### src/rtl/mdr_pkg.sv
// mdr_pkg: shared types and helpers for the memory data register controller.
//   size_t      - access size encoding (11 is treated as a word access)
//   mdr_state_t - controller states
//   lane_index  - byte-lane index for an access of a given size and low address
package mdr_pkg;

    typedef enum logic [1:0] {
        SZ_BYTE = 2'b00,
        SZ_HALF = 2'b01,
        SZ_WORD = 2'b10
    } size_t;

    typedef enum logic [1:0] {
        IDLE    = 2'b00,
        RD_WAIT = 2'b01,
        WR_WAIT = 2'b10
    } mdr_state_t;

    // Halfwords are aligned down to an even lane; words always start at lane 0.
    function automatic int unsigned lane_index(logic [1:0] size, int unsigned addr);
        if (size == SZ_BYTE) begin
            return addr;
        end else if (size == SZ_HALF) begin
            return addr & ~32'd1;
        end
        return 0;
    endfunction

endpackage

### src/rtl/mdr_lane_align.sv
// mdr_lane_align: combinational byte-lane steering for the MDR.
//   size     in  access size (size_t encoding)
//   lane     in  starting byte lane
//   sign_ext in  sign-extend sub-word read data
//   rdata    in  raw memory read data
//   q        in  current MDR contents
//   rd_ext   out read value extracted from the lane and extended to DATA_W
//   wr_data  out low sub-word of q placed on the lane, other lanes zero
//   be       out byte enables for the selected lanes
module mdr_lane_align
    import mdr_pkg::*;
#(
    parameter int unsigned DATA_W = 32,
    localparam int unsigned LANE_W = $clog2(DATA_W / 8),
    localparam int unsigned NB = DATA_W / 8
) (
    input  logic [1:0]        size,
    input  logic [LANE_W-1:0] lane,
    input  logic              sign_ext,
    input  logic [DATA_W-1:0] rdata,
    input  logic [DATA_W-1:0] q,
    output logic [DATA_W-1:0] rd_ext,
    output logic [DATA_W-1:0] wr_data,
    output logic [NB-1:0]     be
);

    logic [LANE_W+2:0] sh;
    logic [7:0]        rd_byte;
    logic [15:0]       rd_half;

    assign sh = {lane, 3'b000};

    always_comb begin
        rd_byte = rdata[sh +: 8];
        rd_half = rdata[sh +: 16];
        rd_ext  = rdata;
        wr_data = q;
        be      = '1;
        if (size == SZ_BYTE) begin
            rd_ext  = {{(DATA_W - 8){sign_ext & rd_byte[7]}}, rd_byte};
            wr_data = {{(DATA_W - 8){1'b0}}, q[7:0]} << sh;
            be      = NB'(1) << lane;
        end else if (size == SZ_HALF) begin
            rd_ext  = {{(DATA_W - 16){sign_ext & rd_half[15]}}, rd_half};
            wr_data = {{(DATA_W - 16){1'b0}}, q[15:0]} << sh;
            be      = NB'(3) << lane;
        end
    end

endmodule

### src/rtl/mdr_mem_ctrl.sv
// mdr_mem_ctrl: memory data register with registered memory handshake,
// sub-word lane steering and a wait-state timeout.
//   clk, clr              clock, synchronous active-low reset
//   BusMuxOut, MDRin      internal bus data and MDR load strobe (IDLE only)
//   Read, Write           start a memory read / write of Q (IDLE only)
//   size, sign_ext, addr_lo  access shape, latched when an operation starts
//   Mdatain, mem_ack      memory read data and acknowledge
//   mem_rd_req, mem_wr_req   registered memory requests
//   Mdataout, mem_be      lane-placed write data and byte enables
//   Q                     MDR contents to the bus
//   busy, done, err       waiting, one-cycle completion pulse, sticky timeout
module mdr_mem_ctrl
    import mdr_pkg::*;
#(
    parameter int unsigned DATA_W = 32,
    parameter int unsigned TIMEOUT = 15,
    localparam int unsigned LANE_W = $clog2(DATA_W / 8),
    localparam int unsigned NB = DATA_W / 8
) (
    input  logic              clk,
    input  logic              clr,
    input  logic [DATA_W-1:0] BusMuxOut,
    input  logic              MDRin,
    input  logic              Read,
    input  logic              Write,
    input  logic [1:0]        size,
    input  logic              sign_ext,
    input  logic [LANE_W-1:0] addr_lo,
    input  logic [DATA_W-1:0] Mdatain,
    input  logic              mem_ack,
    output logic              mem_rd_req,
    output logic              mem_wr_req,
    output logic [DATA_W-1:0] Mdataout,
    output logic [NB-1:0]     mem_be,
    output logic [DATA_W-1:0] Q,
    output logic              busy,
    output logic              done,
    output logic              err
);

    // Counter only needs to reach TIMEOUT-1: the edge ending the TIMEOUT-th
    // un-acked wait cycle is the one that fires the timeout.
    localparam int unsigned CNT_W = (TIMEOUT > 1) ? $clog2(TIMEOUT) : 1;
    localparam logic [CNT_W-1:0] CNT_LAST = CNT_W'((TIMEOUT == 0) ? 0 : TIMEOUT - 1);

    mdr_state_t        state_q, state_d;
    logic [1:0]        size_q, size_d;
    logic              sext_q, sext_d;
    logic [LANE_W-1:0] lane_q, lane_d;
    logic [CNT_W-1:0]  cnt_q, cnt_d;
    logic [DATA_W-1:0] q_q, q_d;
    logic [DATA_W-1:0] wdata_q, wdata_d;
    logic [NB-1:0]     be_q, be_d;
    logic              rd_q, rd_d, wr_q, wr_d, busy_q, busy_d, done_q, done_d, err_q, err_d;

    logic [LANE_W-1:0] in_lane, al_lane;
    logic [1:0]        al_size;
    logic              al_sext;
    logic [DATA_W-1:0] al_rd, al_wr;
    logic [NB-1:0]     al_be;
    logic              timeout_hit;

    // In IDLE the aligner sees the live inputs so write data/enables can be
    // registered on the accepting edge; in the wait states it sees the latched shape.
    assign in_lane = LANE_W'(lane_index(size, 32'(addr_lo)));
    assign al_size = (state_q == IDLE) ? size : size_q;
    assign al_lane = (state_q == IDLE) ? in_lane : lane_q;
    assign al_sext = (state_q == IDLE) ? sign_ext : sext_q;
    assign timeout_hit = (TIMEOUT != 0) && (cnt_q == CNT_LAST);

    mdr_lane_align #(
        .DATA_W (DATA_W)
    ) u_align (
        .size     (al_size),
        .lane     (al_lane),
        .sign_ext (al_sext),
        .rdata    (Mdatain),
        .q        (q_q),
        .rd_ext   (al_rd),
        .wr_data  (al_wr),
        .be       (al_be)
    );

    always_comb begin
        state_d = state_q;
        size_d  = size_q;
        sext_d  = sext_q;
        lane_d  = lane_q;
        cnt_d   = cnt_q;
        q_d     = q_q;
        wdata_d = wdata_q;
        be_d    = be_q;
        err_d   = err_q;
        rd_d    = 1'b0;
        wr_d    = 1'b0;
        busy_d  = 1'b0;
        done_d  = 1'b0;
        unique case (state_q)
            IDLE: begin
                if (Read || Write) begin
                    size_d  = size;
                    sext_d  = sign_ext;
                    lane_d  = in_lane;
                    cnt_d   = '0;
                    err_d   = 1'b0;
                    busy_d  = 1'b1;
                    if (Read) begin
                        state_d = RD_WAIT;
                        rd_d    = 1'b1;
                    end else begin
                        state_d = WR_WAIT;
                        wr_d    = 1'b1;
                        wdata_d = al_wr;
                        be_d    = al_be;
                    end
                end else if (MDRin) begin
                    q_d = BusMuxOut;
                end
            end
            RD_WAIT, WR_WAIT: begin
                if (mem_ack || timeout_hit) begin
                    // Ack takes precedence over a simultaneous timeout.
                    state_d = IDLE;
                    wdata_d = '0;
                    be_d    = '0;
                    if (mem_ack) begin
                        done_d = 1'b1;
                        if (state_q == RD_WAIT) q_d = al_rd;
                    end else begin
                        err_d = 1'b1;
                    end
                end else begin
                    cnt_d  = cnt_q + CNT_W'(1);
                    busy_d = 1'b1;
                    rd_d   = (state_q == RD_WAIT);
                    wr_d   = (state_q == WR_WAIT);
                end
            end
            default: state_d = IDLE;
        endcase
    end

    always_ff @(posedge clk) begin
        if (!clr) begin
            state_q <= IDLE;
            size_q  <= '0;
            sext_q  <= 1'b0;
            lane_q  <= '0;
            cnt_q   <= '0;
            q_q     <= '0;
            wdata_q <= '0;
            be_q    <= '0;
            rd_q    <= 1'b0;
            wr_q    <= 1'b0;
            busy_q  <= 1'b0;
            done_q  <= 1'b0;
            err_q   <= 1'b0;
        end else begin
            state_q <= state_d;
            size_q  <= size_d;
            sext_q  <= sext_d;
            lane_q  <= lane_d;
            cnt_q   <= cnt_d;
            q_q     <= q_d;
            wdata_q <= wdata_d;
            be_q    <= be_d;
            rd_q    <= rd_d;
            wr_q    <= wr_d;
            busy_q  <= busy_d;
            done_q  <= done_d;
            err_q   <= err_d;
        end
    end

    assign mem_rd_req = rd_q;
    assign mem_wr_req = wr_q;
    assign Mdataout   = wdata_q;
    assign mem_be     = be_q;
    assign Q          = q_q;
    assign busy       = busy_q;
    assign done       = done_q;
    assign err        = err_q;

endmodule

### config.mk
export PLATFORM = ihp-sg13g2
export DESIGN_NAME = mdr_mem_ctrl
export DESIGN_NICKNAME = d
export VERILOG_FILES = /design/src/rtl/mdr_pkg.sv /design/src/rtl/mdr_lane_align.sv /design/src/rtl/mdr_mem_ctrl.sv
export SDC_FILE = /design/constraint.sdc
export NUM_CORES = 1
export LEC_CHECK = 0
export BUFFER_PORTS_ARGS = -buffer_cell sg13g2_buf_2
export CAP_MARGIN = 20
export CORE_MARGIN = 22
export CORE_UTILIZATION = 61
export CTS_BUF_LIST = sg13g2_buf_4
export DETAILED_ROUTE_END_ITERATION = 6
export PLACE_DENSITY = 0.95
export SYNTH_ARGS = -nofsm -noshare
export SYNTH_HDL_FRONTEND = slang
export SYNTH_HIERARCHICAL = 1
export SYNTH_SLANG_ARGS = --single-unit
### constraint.sdc
create_clock -name clk -period 4.86 [get_ports clk]
set_input_delay 0.486 -clock clk [delete_from_list [all_inputs] [get_ports clk]]
set_output_delay 0.486 -clock clk [all_outputs]
set_load 0.1 [all_outputs]
==> results.sh <==
export IMPL_status="finished with violations"
export IMPL_violations="max-fanout violations"
export IMPL_syn2layout_area_growth_pct=20.57
export IMPL_grt_max_degree=17
export IMPL_end_kind="flip-flop"
export IMPL_final_layout_size_suffix_gt1_share_pct=17.05
export IMPL_clk_latency_ns=0.30
export IMPL_antenna_found_initial=0
export IMPL_place_congestion=0.5800
export IMPL_synth_simple_area_share_pct=22.55
export IMPL_place_ws_ns=2.445
export IMPL_grt_usage_pct=11.19
export IMPL_cap_viol_max_count=0
export IMPL_synth_mux_area_share_pct=2.919
export IMPL_synth_compound_area_share_pct=20.98
export IMPL_peakVddDrop_mv=1.168
export IMPL_die_h_um=172.1
export IMPL_grt_pass1_vias=5669
export IMPL_antenna_cells=0
export IMPL_first_pass_iters=4
export IMPL_wl_um=24570
export IMPL_path_clk_slew_ns=0.05
export IMPL_cts_max_level=4
export IMPL_finalHoldViolCount=0
export IMPL_arrival_ns=2.53
export IMPL_path_max_fanout=8
export IMPL_ys_seq_area_share_pct=41.11
export IMPL_setup_violations=0
export IMPL_power_density_nw_per_um2=139.8
export IMPL_critPathKind="flip-flop to flip-flop"
export IMPL_start_kind="flip-flop"
export IMPL_ctsRootBufferMaster="buf_4"
export IMPL_clockBufferDepth=2
export IMPL_p_leak_uw=0.3028
export IMPL_port_buffers=147
export IMPL_hp_class="flip-flop to flip-flop"
export IMPL_slew_headroom_pct=79.88
export IMPL_vias=5748
export IMPL_synth_cell_types=33
export IMPL_tightest_slew_ns=0.5046
export IMPL_cp_cell_sequence="buf_1 > nor2_2 > mux2_1 > buf_1 > buf_1 > nor2b_2 > a221oi_1 > nor4_2 > buf_1 > buf_1 > a21o_1 > nand2_1 > nand3_1 > o21ai_1 > a21oi_1"
export IMPL_drc=0
export IMPL_rows=33
export IMPL_clock_sinks=84
export IMPL_synth_comb_area_leader="simple AND/OR/NAND/NOR gates"
export IMPL_drv_fanout=1
export IMPL_cts_hold_fix_buffers=0
export IMPL_syn_area_per_cell_um2=13.86
export IMPL_slew_viol_final=0
export IMPL_overflow=0
export IMPL_cts_resized=0
export IMPL_synth_seq_cells=84
export IMPL_synth_xor_area_share_pct=0.4351
export IMPL_worstPathRequired_ns=5.03
export IMPL_drt_iter0_drc=398
export IMPL_fin_crit_ns=2.359
export IMPL_dieArea_um2=29620
export IMPL_cts_setup_buffers=0
export IMPL_setup_slack_ns=2.501
export IMPL_fp_dieW_um=172.1
export IMPL_slowest_stage="dfrbpq_1"
export IMPL_nWellTaps=0
export IMPL_finalCritPeriodShare_pct=48.53
export IMPL_cts_tree="done"
export IMPL_vias_per_cell=5.765
export IMPL_ant_nets=0
export IMPL_netlist_area_um2=10010
export IMPL_rsz0062_at_grt="false"
export IMPL_ios=148
export IMPL_timing_setup_tns_ns=0
export IMPL_critPathTopFamily="buffers and inverters"
export IMPL_netlist_instances=722
export IMPL_fmax_mhz=424.0
export IMPL_core_um2=15930
export IMPL_nNetsFinal=1062
export IMPL_wl_per_cell_um=24.64
export IMPL_fillers=739
export IMPL_numCtsBuffers=17
export IMPL_synth_warnings=4
export IMPL_hpwlAfterDp_um=20060
export IMPL_grt_pass1_wl_um=36980
export IMPL_cpPeakStageDelay_ns=0.25
export IMPL_critPathMostFrequentCell="buf_1"
export IMPL_crit_buf_inv=5
export IMPL_skew_ns=0.01342
export IMPL_initial_core_util_pct=62.85
-- worst register-to-register path: cells and delay by family (launching register included) --
family	cells	stage delay, ns
buffers and inverters	5	0.85
AO/OA/AOI/OAI	4	0.52
AND/OR/NAND/NOR	5	0.38
flip-flops	1	0.25
multiplexers	1	0.25
-- Yosys cell counts --
library cell,number,area share [%]
nor2b_2,2,0.25
o21ai_1,110,10
nor3_2,1,0.16
and2_1,22,2.0
a221oi_1,16,2.3
buf_4,5,0.73
a21oi_1,36,3.3
tiehi,1,0.073
buf_1,34,2.5
inv_2,1,0.073
nor2_1,11,0.80
inv_1,94,5.1
nand3_1,36,3.3
a21o_1,18,2.3
nor2_2,1,0.11
buf_16,6,2.7
nand2_1,96,7.0
nor4_2,1,0.22
buf_8,2,0.47
mux2_1,14,2.5
or2_1,2,0.18
nor3_1,13,1.2
and4_1,1,0.15
a22oi_1,29,3.1
dfrbpq_1,84,41
mux4_1,1,0.38
and3_1,5,0.63
buf_2,4,0.36
xnor2_1,1,0.15
nand2b_1,42,3.8
or3_1,1,0.13
xor2_1,2,0.29
nor2b_1,30,2.7
-- logic make-up after synthesis --
logic type | count (synthesis)
muxes | 15
xor gates and xnor gates | 3
and+or+nand+nor | 264
AOI/OAI and AO/OA | 209
buffers and inverters | 146
DFF | 84
other | 1
-- report_power, final --
part / total (µW) / internal [µW] / switching [µW]
clock: 300 / 135 / 165
combinational: 386 / 119 / 267
sequential: 1000 / 977 / 24.3
total: 1690 / 1230 / 456
-- placed cells by master, fill, tap and decap left out, types with 30 or more instances in the layout --
cell,n
o21ai_1,110
tiehi,84
inv_1,106
dfrbpq_1,84
nand3_1,36
nand2_1,96
nor2b_1,30
a21oi_1,36
buf_2,147
buf_1,67
nand2b_1,42
-- state kept, by name, indices dropped and copies added, names as in the netlist --
register    cells
Mdataout       32
Q              32
busy            1
cnt_q           4
done            1
err             1
lane_q          2
mem_be          4
mem_rd_req      1
mem_wr_req      1
sext_q          1
size_q          2
state_q         2
-- stage by stage --
stage	power (µW)	hold WS, ns	instances	area (µm²)	utilization [%]
5_1_grt	1745	0.3130	997	12070	75.78
4_1_cts	1685	0.3029	997	12070	75.78
3_3_place_gp	1385	0.2869	968	11760	73.82
3_5_place_dp	1392	0.2888	968	11760	73.82
6_report	1688	0.3007	997	12070	75.78
2_1_floorplan	1308	0.2974	805	10610	-
-- path summary, 6_finish.rpt --
kind                            slack [ns]      endpoint  cells after the start    startpoint
worst max-delay path                  2.50         Q[27]                     15    state_q[0]
worst min-delay path                  0.30  Mdataout[18]                      2  Mdataout[18]
worst max register to register        2.50         Q[27]                     15    state_q[0]
worst min register to register        0.30  Mdataout[18]                      2  Mdataout[18]
-- routing by layer --
layer   wire length [µm]  up-vias  global-route usage, %
Metal3             11140      274                  17.82
Metal5                30        -                      0
Metal1                 -     2921                      -
Metal4              1367        5                0.04715
Metal2             12030     2548                  28.12
-- layout make-up --
class	instances	area (µm²)	area share, %
clock buffer	17	246.8	2.044
clock inverter	12	65.32	0.5412
inverter	95	518.9	4.299
multi-input combinational	491	4694	38.89
sequential	84	4115	34.09
tie	84	609.6	5.051
timing repair buffer	214	1820	15.08
Note: power is estimated with default switching activity, not from simulation.
